--- src/rtl/adder_pkg.sv ---
// Shared types and constants for the nibble-serial adder sequencer.
package adder_pkg;

    localparam int unsigned NIBBLE_WIDTH = 4;

    typedef enum logic [1:0] {
        StIdle = 2'd0,
        StRun  = 2'd1,
        StDone = 2'd2
    } state_e;

    // Nibble counter width; never narrower than one bit.
    function automatic int unsigned idx_width(input int unsigned nibbles);
        return (nibbles > 1) ? $clog2(nibbles) : 1;
    endfunction

endpackage

--- src/rtl/multi_word_adder_sequencer_if.sv ---
// Start/busy/done request bus for the nibble-serial adder sequencer.
interface multi_word_adder_sequencer_if
    import adder_pkg::*;
#(
    parameter int unsigned NIBBLES = 4
);
    localparam int unsigned W = NIBBLE_WIDTH * NIBBLES;

    logic         start;
    logic [W-1:0] a;
    logic [W-1:0] b;
    logic         carry_in;
    logic         busy;
    logic         done;
    logic [W-1:0] sum;
    logic         carry_out;
    logic         overflow;

    modport master (
        output start, a, b, carry_in,
        input  busy, done, sum, carry_out, overflow
    );

    modport slave (
        input  start, a, b, carry_in,
        output busy, done, sum, carry_out, overflow
    );

endinterface

--- src/rtl/ripple_carry_adder_4_bit.sv ---
// Combinational 4-bit ripple-carry adder.
module ripple_carry_adder_4_bit
    import adder_pkg::*;
(
    input  logic [NIBBLE_WIDTH-1:0] a,
    input  logic [NIBBLE_WIDTH-1:0] b,
    input  logic                    carry_in,
    output logic [NIBBLE_WIDTH-1:0] sum,
    output logic                    carry_out
);

    logic carry;

    always_comb begin
        carry = carry_in;
        sum   = '0;
        for (int i = 0; i < int'(NIBBLE_WIDTH); i++) begin
            sum[i] = a[i] ^ b[i] ^ carry;
            carry  = (a[i] & b[i]) | (carry & (a[i] ^ b[i]));
        end
        carry_out = carry;
    end

endmodule

--- src/rtl/multi_word_adder_sequencer.sv ---
// Adds two NIBBLES-wide words through one shared 4-bit adder, one nibble per cycle,
// least-significant nibble first.
module multi_word_adder_sequencer
    import adder_pkg::*;
#(
    parameter int unsigned NIBBLES = 4
) (
    input logic                         clk,
    input logic                         reset,
    multi_word_adder_sequencer_if.slave bus
);

    localparam int unsigned W     = NIBBLE_WIDTH * NIBBLES;
    localparam int unsigned IDX_W = idx_width(NIBBLES);
    localparam logic [IDX_W-1:0] IDX_LAST = IDX_W'(NIBBLES - 1);

    state_e             state_q, state_d;
    logic [IDX_W-1:0]   idx_q, idx_d;
    logic [W-1:0]       a_q, a_d;
    logic [W-1:0]       b_q, b_d;
    logic               carry_q, carry_d;
    logic [W-1:0]       sum_q, sum_d;
    logic               carry_out_q, carry_out_d;
    logic               overflow_q, overflow_d;

    logic [NIBBLE_WIDTH-1:0] nib_a, nib_b, nib_sum;
    logic                    nib_carry;

    assign nib_a = a_q[idx_q * NIBBLE_WIDTH +: NIBBLE_WIDTH];
    assign nib_b = b_q[idx_q * NIBBLE_WIDTH +: NIBBLE_WIDTH];

    ripple_carry_adder_4_bit u_adder (
        .a         (nib_a),
        .b         (nib_b),
        .carry_in  (carry_q),
        .sum       (nib_sum),
        .carry_out (nib_carry)
    );

    always_comb begin
        state_d     = state_q;
        idx_d       = idx_q;
        a_d         = a_q;
        b_d         = b_q;
        carry_d     = carry_q;
        sum_d       = sum_q;
        carry_out_d = carry_out_q;
        overflow_d  = overflow_q;

        unique case (state_q)
            StIdle: begin
                if (bus.start) begin
                    state_d = StRun;
                    a_d     = bus.a;
                    b_d     = bus.b;
                    carry_d = bus.carry_in;
                    idx_d   = '0;
                end
            end
            StRun: begin
                sum_d[idx_q * NIBBLE_WIDTH +: NIBBLE_WIDTH] = nib_sum;
                carry_d = nib_carry;
                if (idx_q == IDX_LAST) begin
                    state_d     = StDone;
                    carry_out_d = nib_carry;
                    // The top nibble is being written this cycle, so its MSB is the final sign.
                    overflow_d  = (a_q[W-1] == b_q[W-1]) && (nib_sum[NIBBLE_WIDTH-1] != a_q[W-1]);
                end else begin
                    idx_d = idx_q + IDX_W'(1);
                end
            end
            StDone: begin
                state_d = StIdle;
            end
            default: begin
                state_d = StIdle;
            end
        endcase
    end

    always_ff @(posedge clk) begin
        if (reset) begin
            state_q     <= StIdle;
            idx_q       <= '0;
            a_q         <= '0;
            b_q         <= '0;
            carry_q     <= 1'b0;
            sum_q       <= '0;
            carry_out_q <= 1'b0;
            overflow_q  <= 1'b0;
        end else begin
            state_q     <= state_d;
            idx_q       <= idx_d;
            a_q         <= a_d;
            b_q         <= b_d;
            carry_q     <= carry_d;
            sum_q       <= sum_d;
            carry_out_q <= carry_out_d;
            overflow_q  <= overflow_d;
        end
    end

    assign bus.busy      = (state_q != StIdle);
    assign bus.done      = (state_q == StDone);
    assign bus.sum       = sum_q;
    assign bus.carry_out = carry_out_q;
    assign bus.overflow  = overflow_q;

endmodule

--- src/flat_wrapper.sv ---
// flat-port wrapper written by rule: the top's interface ports become plain ports
module multi_word_adder_sequencer_flat import adder_pkg::*;
#(
    parameter int unsigned NIBBLES = 4
)
  (clk, reset, bus_start, bus_a, bus_b, bus_carry_in, bus_busy, bus_done, bus_sum, bus_carry_out, bus_overflow);
  multi_word_adder_sequencer_if #(.NIBBLES(NIBBLES)) bus_i ();
  input logic clk;
  input logic reset;
  input wire logic [$bits(bus_i.start)-1:0] bus_start;
  input wire logic [$bits(bus_i.a)-1:0] bus_a;
  input wire logic [$bits(bus_i.b)-1:0] bus_b;
  input wire logic [$bits(bus_i.carry_in)-1:0] bus_carry_in;
  output wire logic [$bits(bus_i.busy)-1:0] bus_busy;
  output wire logic [$bits(bus_i.done)-1:0] bus_done;
  output wire logic [$bits(bus_i.sum)-1:0] bus_sum;
  output wire logic [$bits(bus_i.carry_out)-1:0] bus_carry_out;
  output wire logic [$bits(bus_i.overflow)-1:0] bus_overflow;
  assign bus_i.start = bus_start;
  assign bus_i.a = bus_a;
  assign bus_i.b = bus_b;
  assign bus_i.carry_in = bus_carry_in;
  assign bus_busy = bus_i.busy;
  assign bus_done = bus_i.done;
  assign bus_sum = bus_i.sum;
  assign bus_carry_out = bus_i.carry_out;
  assign bus_overflow = bus_i.overflow;
  multi_word_adder_sequencer #(.NIBBLES(NIBBLES)) u_core (.clk(clk), .reset(reset), .bus(bus_i));
endmodule
--- config.mk ---
export PLATFORM = asap7
export DESIGN_NAME = multi_word_adder_sequencer_flat
export DESIGN_NICKNAME = d
export VERILOG_FILES = /design/src/rtl/adder_pkg.sv /design/src/rtl/multi_word_adder_sequencer_if.sv /design/src/rtl/ripple_carry_adder_4_bit.sv /design/src/rtl/multi_word_adder_sequencer.sv /design/src/flat_wrapper.sv
export SDC_FILE = /design/constraint.sdc
export NUM_CORES = 1
export LEC_CHECK = 0
export BUFFER_PORTS_ARGS = -buffer_cell BUFx2_ASAP7_75t_R
export CAP_MARGIN = 20
export CELL_PAD_IN_SITES_DETAIL_PLACEMENT = 0
export CELL_PAD_IN_SITES_GLOBAL_PLACEMENT = 1
export CORE_MARGIN = 3
export CORE_UTILIZATION = 39
export CORNER = BC
export DETAILED_ROUTE_END_ITERATION = 6
export PLACE_DENSITY_LB_ADDON = 0.1
export SYNTH_ARGS = -nofsm -noshare
export SYNTH_HDL_FRONTEND = slang
export SYNTH_HIERARCHICAL = 1
export SYNTH_MINIMUM_KEEP_SIZE = 0
export SYNTH_SLANG_ARGS = --single-unit
--- constraint.sdc ---
# times in ps, capacitances in fF
create_clock -name clk -period 350 [get_ports clk]
set_clock_uncertainty 5 [all_clocks]
set_input_delay 17.5 -clock clk [delete_from_list [all_inputs] [get_ports clk]]
set_output_delay 17.5 -clock clk [all_outputs]
set_load 0.5 [all_outputs]
==> results of run 1 <==
==> worst register-to-register path, stage delays in order (launching register included) <==
cell and delay (ps):
DFFHQNx1 44, INVx1 20, OA211x2 35, AO21x1 20, FAx1 25, INVx3 8
FAx1 22, INVx3 8, FAx1 22, INVx3 8, FAx1 45, INVx3 15
AND3x1 19, AO21x1 11, OA211x2 18
==> stage by stage <==
| step | hold WS, ps | cells | utilization, % |
|---|---|---|---|
| floorplan | 8.87 | 307 | - |
| global placement | 23.4 | 415 | 46.2 |
| detailed placement | 23.2 | 415 | 46.2 |
| CTS | 0.00508 | 486 | 51.7 |
| global route | 0.251 | 487 | 51.8 |
| finish | 2.76 | 487 | 51.8 |
==> layout make-up <==
class                           count  area, µm²  share of cell area [%]
Tap cell                           70       2.04                    4.22
Sequential cell                    55       16.1                    33.2
Inverter                           51       2.46                    5.09
Multi-Input combinational cell    177       17.9                    37.1
Timing Repair Buffer              128       9.43                    19.5
Clock buffer                        6      0.437                   0.904
==> metal layers <==
layer	track usage (%)	share of wire (%)	wire, µm	up-vias
M5	1.92	6.9	60	0
M1	-	-	-	1221
M4	2.39	11	92	28
M6	0	0	0	0
M7	0	0	0	-
M3	7.22	41	355	115
M2	9.04	42	362	1534
==> placed cells by master, fill, tap and decap left out <==
cell type and count:
OR2x2 1, AND2x2 11, DFFHQNx1 54, OR3x1 1
AND3x1 1, FAx1 4, OR4x1 1, NAND2x1 36
AOI22x1 1, AND2x4 1, NOR2x1 18, BUFx2 127
AO21x1 33, OA211x2 52, OR3x2 1, OAI22x1 2
DFFHQNx2 1, AND4x1 2, OA21x2 12, BUFx3 7
INVx3 8, INVx1 43
==> flip-flops by register name, summed over array words and instances, names as in the netlist <==
name and cells:
u_core/a_q 16, u_core/bus.sum 16, u_core/bus.overflow 1, u_core/idx_q 2
u_core/b_q 16, u_core/state_q 2, u_core/carry_q 1, u_core/bus.carry_out 1
==> cell families after synthesis <==
family,synth area share [%]
flip-flops,41.7
AO/OA/AOI/OAI,27.6
AND/OR/NAND/NOR,16.9
buffers and inverters,11.8
adder cells (fa/ha/maj),2.12
==> power groups by stage <==
stage	Clock, mW	Sequential [mW]	Combinational [mW]
detailed placement	0	0.275	0.110
finish	0.0933	0.266	0.125
global route	0.101	0.267	0.132
CTS	0.0950	0.266	0.126
floorplan	0	0.272	0.0916
global placement	0	0.275	0.110
==> path summary, 6_finish.rpt <==
path / start / to / slack (ps) / depth (start not counted)
max reg2reg: u_core/idx_q[0] / u_core/bus.overflow / 19 / 14
min: bus_a[3] / u_core/a_q[3] / 3 / 3
min reg2reg: u_core/bus.sum[8] / u_core/bus.sum[8] / 49 / 2
max: u_core/idx_q[0] / u_core/bus.overflow / 19 / 14
==> synthesized netlist by cell type <==
library cell	number	share of area, %
FAx1	4	2.1
OR3x2	1	0.27
OR4x1	1	0.27
OAI22x1	2	0.76
OR3x1	1	0.23
OR2x2	1	0.23
AND2x2	11	2.5
BUFx6f	3	1.1
AND4x1	2	0.53
AND2x4	1	0.38
INVx1	43	4.9
DFFHQNx1	55	42
AO21x1	33	7.5
BUFx2	14	2.7
BUFx3	7	1.6
NOR2x1	18	4.1
INVx3	8	1.5
OA211x2	52	16
OA21x2	12	3.2
NAND2x1	36	8.2
AOI22x1	1	0.38
AND3x1	1	0.23
==> repair_timing <==
item,CTS,global route
hold endpoints to repair,33,1
resized for setup,0,1
setup buffers,0,0
setup endpoints to repair,0,1
hold buffers,65,1
==> key figures, run 1 <==
Outcome
  • Status: completed

Timing
  • Final min period: 331 ps
  • PnR worst setup slack: approximately 19 ps
  • Setup TNS: 0 ps
  • Period utilisation layout: 94.5%
  • Max Slew Vio Count: 0
  • F_max: 3.02 GHz
  • Max-Slew Margin vs Limit: 49.7%
  • RSZ-0062 raised after global routing: false
  • Setup violations, final: 0
  • Worst Tran Pin Value: ~160 ps
  • Final Hold Fails: 0

Placed design
  • Post-DP Area: 43.1 µm²
  • Buffers on Ports: 55
  • RePlAce Congestion: 0.518
  • Final HPWL DP: 640 µm
  • Pre-CTS WS: 11.6 ps

Detailed routing
  • Vias: 2898
  • DR vias/cell: 5.95
  • DRT Pass-1 Iters: 3
  • Drt total wl: 872 µm
  • Post-DRT Antenna Nets: 0
  • DR DRC count: 0
  • Initial DRC Count: 68
  • Drt wl/cell: 1.79 µm

Critical path
  • Delay-heaviest family, CP: adder cells
  • CP Buf/Inv Count: 5
  • Critical path required time: 379 ps
  • Critical-path top delay cell: FAx1
  • Setup crit end kind: register
  • CP peak stage delay: between 40 and 50 ps
  • Worst EP arrival: 360 ps
  • Critical path, cell by cell: INVx1 > OA211x2 > AO21x1 > FAx1 > INVx3 > FAx1 > INVx3 > FAx1 > INVx3 > FAx1 > INVx3 > AND3x1 > AO21x1 > OA211x2
  • Worst setup path category: reg -> reg
  • Startpoint type of the worst setup path: register
  • CP max FO: 9

Synth
  • Ys Warns: 34
  • Unique masters post-synth: 22
  • Syn Nets: 347
  • Yosys reg bits: 55
  • Post-synthesis sequential area ratio: 41.7%
  • Syn avg cell area: around 0.13 µm²
  • Cell count after synthesis: between 300 and 400
  • Synth Cell Area: 38.5 µm²

Power and ir drop
  • Cell area power density: 10000 nW/µm²
  • Reg power frac: 55.0%
  • Clock power share: 19.3%
  • Psw: 0.139 mW
  • Net Sw Frac: 28.7%
  • Leakage power: 29.5 nW
  • Internal power: 0.345 mW
  • Power Total: 0.484 mW
  • Power share of the combinational group: 25.8%
  • Peak supply drop: roughly 2.8 mV

Clocking
  • Clock latency on the worst-skew pair: 43 ps
  • CTS root buf: BUFx2
  • CTS H-tree depth: 2
  • Sink Count: 55
  • Total CTS buffers: 5
  • CTS max path bufs: 2
  • Clock tree from TritonCTS: done
  • Clock transition at the registers of the reported paths: around 32 ps

Floorplanning
  • Core Region: 93.4 µm²
  • Die footprint: around 250 µm²
  • Starting Density: 41.2%
  • Cell Rows: 35
  • IO Pins: 56
  • DIE WIDTH: 15.9 µm
  • Die height: 15.9 µm

GRT
  • First-pass GRT wire length: 1.36 mm
  • Largest net degree at the start of global routing: 49
  • Total global-route track usage: between 4 and 5%
  • GRT overflow: 0
  • Vias in the first global route: 2821

Min path
  • Hold WC Path Type: in -> reg

Finish
  • Fraction of layout cells with a size suffix above 1: between 50% and 60%
  • # nets final: about 460
  • Layout area overhead: 25.6%
  • Diode count: 0
  • Number of fill cells: 551
  • Final Cell Area: 48.4 µm²

Run
  • Max-Cap Viols: 0
(Power assumes the default switching activity.)
==> inputs of run 2 (changes only) <==
--- a/config.mk
+++ b/config.mk
@@ -5,17 +5,16 @@
 export SDC_FILE = /design/constraint.sdc
 export NUM_CORES = 1
 export LEC_CHECK = 0
-export BUFFER_PORTS_ARGS = -buffer_cell BUFx2_ASAP7_75t_R
 export CAP_MARGIN = 20
 export CELL_PAD_IN_SITES_DETAIL_PLACEMENT = 0
 export CELL_PAD_IN_SITES_GLOBAL_PLACEMENT = 1
+export CORE_ASPECT_RATIO = 1.75
 export CORE_MARGIN = 3
-export CORE_UTILIZATION = 39
+export CORE_UTILIZATION = 44
 export CORNER = BC
 export DETAILED_ROUTE_END_ITERATION = 6
+export DONT_BUFFER_PORTS = 1
 export PLACE_DENSITY_LB_ADDON = 0.1
 export SYNTH_ARGS = -nofsm -noshare
 export SYNTH_HDL_FRONTEND = slang
-export SYNTH_HIERARCHICAL = 1
-export SYNTH_MINIMUM_KEEP_SIZE = 0
 export SYNTH_SLANG_ARGS = --single-unit
==> run 2 against run 1 <==
  * Clock power rose by 21%
  * Core utilization up 6.3 points
  * Highest routed layer unchanged
  * Critical endpoint is now u_core.bus.overflow
  * Worst setup slack lost 2.7 ps
  * Sequential power barely moved
==> key figures, run 2 <==
Synth
  • Async SR Flop Fraction: 0% (unchanged)
  • Syn Nets: 327 (-5.8%)
  • Post-synthesis sequential area ratio: 42.7% (+1.1 points)
  • Yosys reg bits: 55 (unchanged)
  • Leading post-synthesis cells by cell area: DFFHQNx1, OA211x2, NAND2x1, INVx1, AO21x1
  • Unique masters post-synth: 26 (+18%)
  • Synth top cells by count: DFFHQNx1, NAND2x1, OA211x2
  • Share of Yosys cell area claimed by the top area cell type: 42.7% (+1.1 points)
  • Post-synth top flop: DFFHQNx1
  • Cell taking the most area after synthesis: DFFHQNx1
  • Synth Cell Area: 37.5 µm² (-2.5%)
  • Cell count after synthesis: 287 (-6.5%)
  • Syn avg cell area: 0.131 µm² (+4.3%)
  • Ys Warns: 1 (-97%)

Finish
  • Final Non-Filler Cells: 476 (-2.3%)
  • Diode count: 0 (unchanged)
  • Number of fill cells: 478 (-13%)
  • Fin util: 58.1% (+6.3 points)
  • Layout area overhead: 27.1%
  • # nets final: 428 (-6.6%)
  • Multi-input logic area: 18.0 µm² (+0.57%)
  • Fraction of layout cells with a size suffix above 1: 53.6% (+0.61 points)
  • Most common cell after layout, fill and taps aside: BUFx2
  • Most frequent cells in the layout: BUFx2, NAND2x1, OA211x2, DFFHQNx1, INVx1
  • Final Cell Area: 47.7 µm² (-1.3%)
  • Register area: 16.1 µm² (unchanged)

Floorplanning
  • IO Pins: 56 (unchanged)
  • Die height: 18.2 µm (+14%)
  • Starting Density: 45.7% (+4.5 points)
  • Cell Rows: 44 (+26%)
  • DIE WIDTH: 13.0 µm (-19%)
  • Core Region: 82.1 µm² (-12%)
  • Die footprint: 237 µm² (-6.9%)

Placed design
  • Post-DP Area: 39.1 µm² (-9.2%)
  • Final HPWL DP: 629 µm (-1.8%)
  • Post-Place Cells: 361 (-13%)
  • Buffers on Ports: 0 (-100%)
  • RePlAce Congestion: 0.516 (-0.52%)

Critical path
  • Setup crit end kind: register
  • Worst reg2reg setup slack: 17 ps (-3 ps)
  • CP max FO: 7 (-2)
  • Worst EP arrival: 371 ps (+11 ps)
  • Worst setup path category: reg -> reg
  • Startpoint type of the worst setup path: register
  • Critical path required time: 388 ps (+8 ps)

Detailed routing
  • Vias: 2767 (-4.5%)
  • DRT Pass-1 Iters: 2 (-1)
  • Post-DRT Antenna Nets: 0 (unchanged)
  • M2 Routed Length: 293 µm (-19%)
  • DR vias/cell: 5.81 (-2.3%)
  • DR DRC count: 0 (unchanged)
  • Routed wl M4: 85 µm (-7.6%)
  • Initial DRC Count: 92 (+35%)
  • Drt wl/cell: 1.82 µm (+1.8%)
  • Drt total wl: 868 µm (-0.46%)
  • M3 WL post-DR: 433 µm (+22%)

Outcome
  • Status: completed

Power and ir drop
  • Cell area power density: 10600 nW/µm² (+6.1%)
  • Peak supply drop: 2.81 mV (+0.60%)
  • Leakage power: 29.5 nW (about the same)

Timing
  • F_max: 3.00 GHz (-0.80%)
  • Final min period: 333 ps (+2.67 ps)
  • Period utilisation layout: 95.3% (+0.76 points)
  • Max-Slew Margin vs Limit: 33.6% (-16 points)
  • Setup violations, final: 0 (unchanged)
  • Setup TNS: 0 ps (unchanged)
  • Max Slew Vio Count: 0 (unchanged)
  • Worst Tran Pin Value: 212 ps (+51.4 ps)
  • Final Hold Fails: 0 (unchanged)
  • RSZ-0062 raised after global routing: false

GRT
  • GRT overflow: 0 (unchanged)
  • Largest net degree at the start of global routing: 53 (+8.2%)
  • Total global-route track usage: 4.49% (+0.31 points)
  • Vias in the first global route: 2803 (-0.64%)
  • First-pass GRT wire length: 1.35 mm (-0.74%)

Clocking
  • CTS max path bufs: 2 (unchanged)
  • Total CTS buffers: 5 (unchanged)
  • CTS root buf: BUFx4
  • Clock tree from TritonCTS: done
  • Clock transition at the registers of the reported paths: 22 ps (-10 ps)
  • Sink Count: 55 (unchanged)
  • CTS H-tree depth: 2 (unchanged)
  • Clock latency on the worst-skew pair: 44 ps (about the same)

Run
  • Max-Cap Viols: 0 (unchanged)

Min path
  • Hold WC Path Type: in -> reg
-- run 2: cell count changes after synthesis, moves of 7 or more --
cell / delta
INVx3: -8
INVx1: -10
AO21x1: -21
NAND2x1: +19
NOR2x1: -12
OR2x2: +7
-- run 2: logic make-up after synthesis --
| logic type | share of synthesized area (%) |
|---|---|
| DFF | 42.7 |
| and+or+nand+nor | 21.0 |
| adders and majority gates | 2.17 |
| buffers and inverters | 9.59 |
| AOI/OAI and AO/OA | 24.5 |
-- run 2: routing by layer --
metal	GRT usage (%)	vias up	part of all wire (%)
M4	2.71	29	9.8
M1	-	1148	-
M6	0	0	0
M3	9.37	101	50
M5	1.98	0	6.5
M7	0	-	0
M2	7.80	1489	34
-- run 2: stage by stage --
step / hold WS (ps) / total power [mW] / setup slack (ps)
after floorplan: 7.76 / 0.357 / 0.209
after global placement: 9.11 / 0.369 / -1.70
after detailed placement: 9.21 / 0.369 / -7.68
after CTS: -2.30 / 0.509 / 4.91
after global routing: 2.91 / 0.522 / 2.66
final: 3.23 / 0.507 / 16.5
-- run 2: final cells by class --
class	instances	area share, %
Timing Repair Buffer	117	18.4
Multi-Input combinational cell	174	37.8
Clock buffer	6	1.22
Inverter	35	3.39
Clock inverter	1	0.153
Sequential cell	55	33.6
Tap cell	88	5.38
-- run 2: repair_timing --
item,4_1_cts,5_1_grt
gates resized for setup,0,2
hold buffers,101,5
pin swaps,1,0
endpoints found under the hold margin,37,5
endpoints found under the setup margin,1,1
setup buffers,2,0
-- run 2: power breakdown --
group / internal (mW) / switching [mW] / total (mW)
Combinational: 0.0701 / 0.0551 / 0.125
Sequential: 0.255 / 0.0135 / 0.268
Clock: 0.0399 / 0.0734 / 0.113
-- run 2: path summary, 6_finish.rpt --
kind	startpoint	end	cells after the start
max	u_core.idx_q[1]	u_core.bus.overflow	15
min	bus_start	u_core.idx_q[0]	4
max reg2reg	u_core.idx_q[1]	u_core.bus.overflow	15
min reg2reg	u_core.bus.sum[4]	u_core.bus.sum[4]	2
-- run 2: critical path, stage by stage, from the launching register on --
cell	delay, ps
DFFHQNx2	55
BUFx3	23
AND2x2	16
AO21x1	15
OA21x2	19
FAx1	24
FAx1	17
INVx1	14
FAx1	14
INVx1	14
FAx1	33
BUFx3	18
INVx1	7
AND3x1	12
OR3x1	19
OA211x2	25
==> inputs of run 3 (changes only) <==
==> constraint.sdc (replaced) <==
# times in ps, capacitances in fF
create_clock -name clk -period 350 [get_ports clk]
set_clock_uncertainty 5 [all_clocks]
set_input_delay 35 -clock clk [delete_from_list [all_inputs] [get_ports clk]]
set_output_delay 35 -clock clk [all_outputs]
set_load 0.5 [all_outputs]
==> run 3 against run 2 <==
  * Die area unchanged
  * Non-clock buffer count fell by 70
  * Register-to-register slack is essentially flat
  * Highest routed layer unchanged
  * Critical endpoint unchanged
  * Largest cell class unchanged
  * First-iteration DRC count increased by 1.1%
==> key figures, run 3 (same netlist as run 2, synthesis figures left out) <==
Outcome
  • Status: completed

Critical path
  • Worst R2R Start: u_core.idx_q[1]
  • Critical path, cell by cell: BUFx3 > AND2x2 > AO21x1 > OA21x2 > FAx1 > FAx1 > INVx1 > FAx1 > INVx1 > FAx1 > BUFx3 > INVx1 > AND3x1 > OR3x1 > OA211x2
  • Critical path required time: 388 ps (about the same)
  • Setup crit end kind: register
  • Worst reg2reg setup slack: 17 ps (about the same)
  • CP peak stage delay: 55 ps (about the same)
  • CP max FO: 7 (unchanged)
  • Most used cell, CP: FAx1
  • FF-to-FF End: u_core.bus.overflow
  • CP Buf/Inv Count: 5 (unchanged)
  • Critical-path top delay cell: DFFHQNx2
  • Delay-heaviest family, CP: adder cells
  • Worst reg2reg path depth: 15 (unchanged)
  • Worst EP arrival: 371 ps (about the same)
  • Worst setup path category: reg -> reg
  • Startpoint type of the worst setup path: register

Timing
  • F_max: 3.01 GHz (+0.23%)
  • RSZ-0062 raised after global routing: false
  • Max Slew Vio Count: 0 (unchanged)
  • Worst Tran Pin Value: 216 ps (+3.75 ps)
  • Period utilisation layout: 95.1% (-0.22 points)
  • Final Hold Fails: 0 (unchanged)
  • Final min period: 333 ps (-0.753 ps)
  • Setup violations, final: 0 (unchanged)
  • Max-Slew Margin vs Limit: 32.4% (-1.2 points)

Detailed routing
  • DR DRC count: 0 (unchanged)
  • Post-DRT Antenna Nets: 0 (unchanged)
  • Initial DRC Count: 93 (+1.1%)
  • Drt total wl: 808 µm (-6.9%)
  • Vias: 2484 (-10%)
  • Drt wl/cell: 1.99 µm (+9.1%)
  • DRT Pass-1 Iters: 4 (+2)
  • DR vias/cell: 6.12 (+5.3%)

Power and ir drop
  • Cell area power density: 11400 nW/µm² (+7.3%)
  • Clock power share: 23.4% (+1.0 points)
  • Psw: 0.137 mW (-3.8%)
  • Internal power: 0.349 mW (-4.3%)
  • Leakage power: 26.3 nW (-11%)
  • Power share of the combinational group: 21.4% (-3.3 points)
  • Net Sw Frac: 28.1% (+0.097 points)
  • Reg power frac: 55.2% (+2.3 points)
  • Peak supply drop: 2.67 mV (-5.2%)

Clocking
  • CTS H-tree depth: 2 (unchanged)
  • CTS root buf: BUFx4
  • CTS max path bufs: 2 (unchanged)
  • Clock latency on the worst-skew pair: 45 ps (about the same)
  • Sink Count: 55 (unchanged)
  • Clock tree from TritonCTS: done
  • Clock transition at the registers of the reported paths: 23 ps (about the same)
  • Total CTS buffers: 5 (unchanged)

Floorplanning
  • Core Region: 82.1 µm² (unchanged)
  • Die height: 18.2 µm (unchanged)
  • IO Pins: 56 (unchanged)
  • Cell Rows: 44 (unchanged)
  • Starting Density: 45.7% (unchanged)
  • DIE WIDTH: 13.0 µm (unchanged)
  • Die footprint: 237 µm² (unchanged)

Min path
  • Worst hold endpoint: u_core.a_q[9]
  • Hold depth: 2 (-2)
  • Min-delay src: bus_a[9]
  • Hold WC Path Type: in -> reg

Finish
  • Most common cell after layout, fill and taps aside: NAND2x1
  • Diode count: 0 (unchanged)
  • Layout area overhead: 13.6%
  • Final Non-Filler Cells: 406 (-15%)
  • Fin util: 51.9% (-6.2 points)
  • Most frequent cells in the layout: NAND2x1, OA211x2, DFFHQNx1
  • # nets final: 358 (-16%)
  • Final Cell Area: 42.6 µm² (-11%)
  • Fraction of layout cells with a size suffix above 1: 43.4% (-10 points)

GRT
  • Vias in the first global route: 2462 (-12%)
  • Total global-route track usage: 4.18% (-0.31 points)
  • GRT overflow: 0 (unchanged)
  • Largest net degree at the start of global routing: 53 (unchanged)
  • First-pass GRT wire length: 1.25 mm (-7.6%)

Placed design
  • Post-Place Cells: 361 (unchanged)
  • Post-DP Area: 39.1 µm² (unchanged)
  • Buffers on Ports: 0 (unchanged)
  • Final HPWL DP: 629 µm (unchanged)
  • RePlAce Congestion: 0.516 (unchanged)

Run
  • Max-Cap Viols: 0 (unchanged)
-- run 3: metal layers --
layer / wire [µm] / GRT usage, % / part of all wire (%) / up-vias
M7: 0 / 0 / 0 / -
M6: 0 / 0 / 0 / 0
M5: 56 / 1.96 / 6.9 / 0
M4: 95 / 2.95 / 12 / 33
M3: 387 / 8.27 / 48 / 108
M2: 268 / 7.33 / 33 / 1335
M1: - / - / - / 1008
-- run 3: final cells by class --
cell class | instances | area [µm²]
clock buffer | 6 | 0.583
tap | 88 | 2.57
timing repair buffer | 47 | 3.70
sequential | 55 | 16.1
clock inverter | 1 | 0.0729
inverter | 35 | 1.62
fill | 460 | 39.5
multi-input combinational | 174 | 18.0
-- run 3: repair_timing --
item	4_1_cts	5_1_grt
hold endpoints to repair	36	0
gates resized for setup	0	2
setup buffers	2	0
hold buffers	36	0
endpoints found under the setup margin	1	1
pin swaps	1	0
-- run 3: power by group through the flow --
stage | Sequential [mW] | Combinational, mW | Clock [mW]
6_report | 0.268 | 0.104 | 0.114
5_1_grt | 0.269 | 0.110 | 0.121
4_1_cts | 0.268 | 0.105 | 0.116
3_5_place_dp | 0.278 | 0.0915 | 0
3_3_place_gp | 0.278 | 0.0911 | 0
2_1_floorplan | 0.274 | 0.0828 | 0
-- run 3: through the flow --
| step | hold WS [ps] | setup WS, ps | TNS [ps] | power (mW) |
|---|---|---|---|---|
| 2_1_floorplan | 25.3 | 0.209 | 0 | 0.357 |
| 3_3_place_gp | 26.6 | -1.70 | -1.70 | 0.369 |
| 3_5_place_dp | 26.7 | -7.68 | -7.68 | 0.369 |
| 4_1_cts | 1.83 | 4.91 | 0 | 0.489 |
| 5_1_grt | 0.600 | 2.39 | 0 | 0.501 |
| 6_report | 2.89 | 17.3 | 0 | 0.486 |
-- run 3: worst max path at each step --
| stage | startpoint | to | slack, ps | cells past startpoint |
|---|---|---|---|---|
| 5_1_grt | u_core.idx_q[1] | u_core.bus.overflow | 2 | 15 |
| 2_1_floorplan | u_core.idx_q[1] | u_core.bus.overflow | 0.2 | 16 |
| 4_1_cts | u_core.idx_q[1] | u_core.bus.overflow | 5 | 15 |
| 3_3_place_gp | u_core.idx_q[1] | u_core.bus.overflow | -2 | 14 |
| 6_report | u_core.idx_q[1] | u_core.bus.overflow | 17 | 15 |
| 3_5_place_dp | u_core.idx_q[1] | u_core.bus.overflow | -8 | 14 |
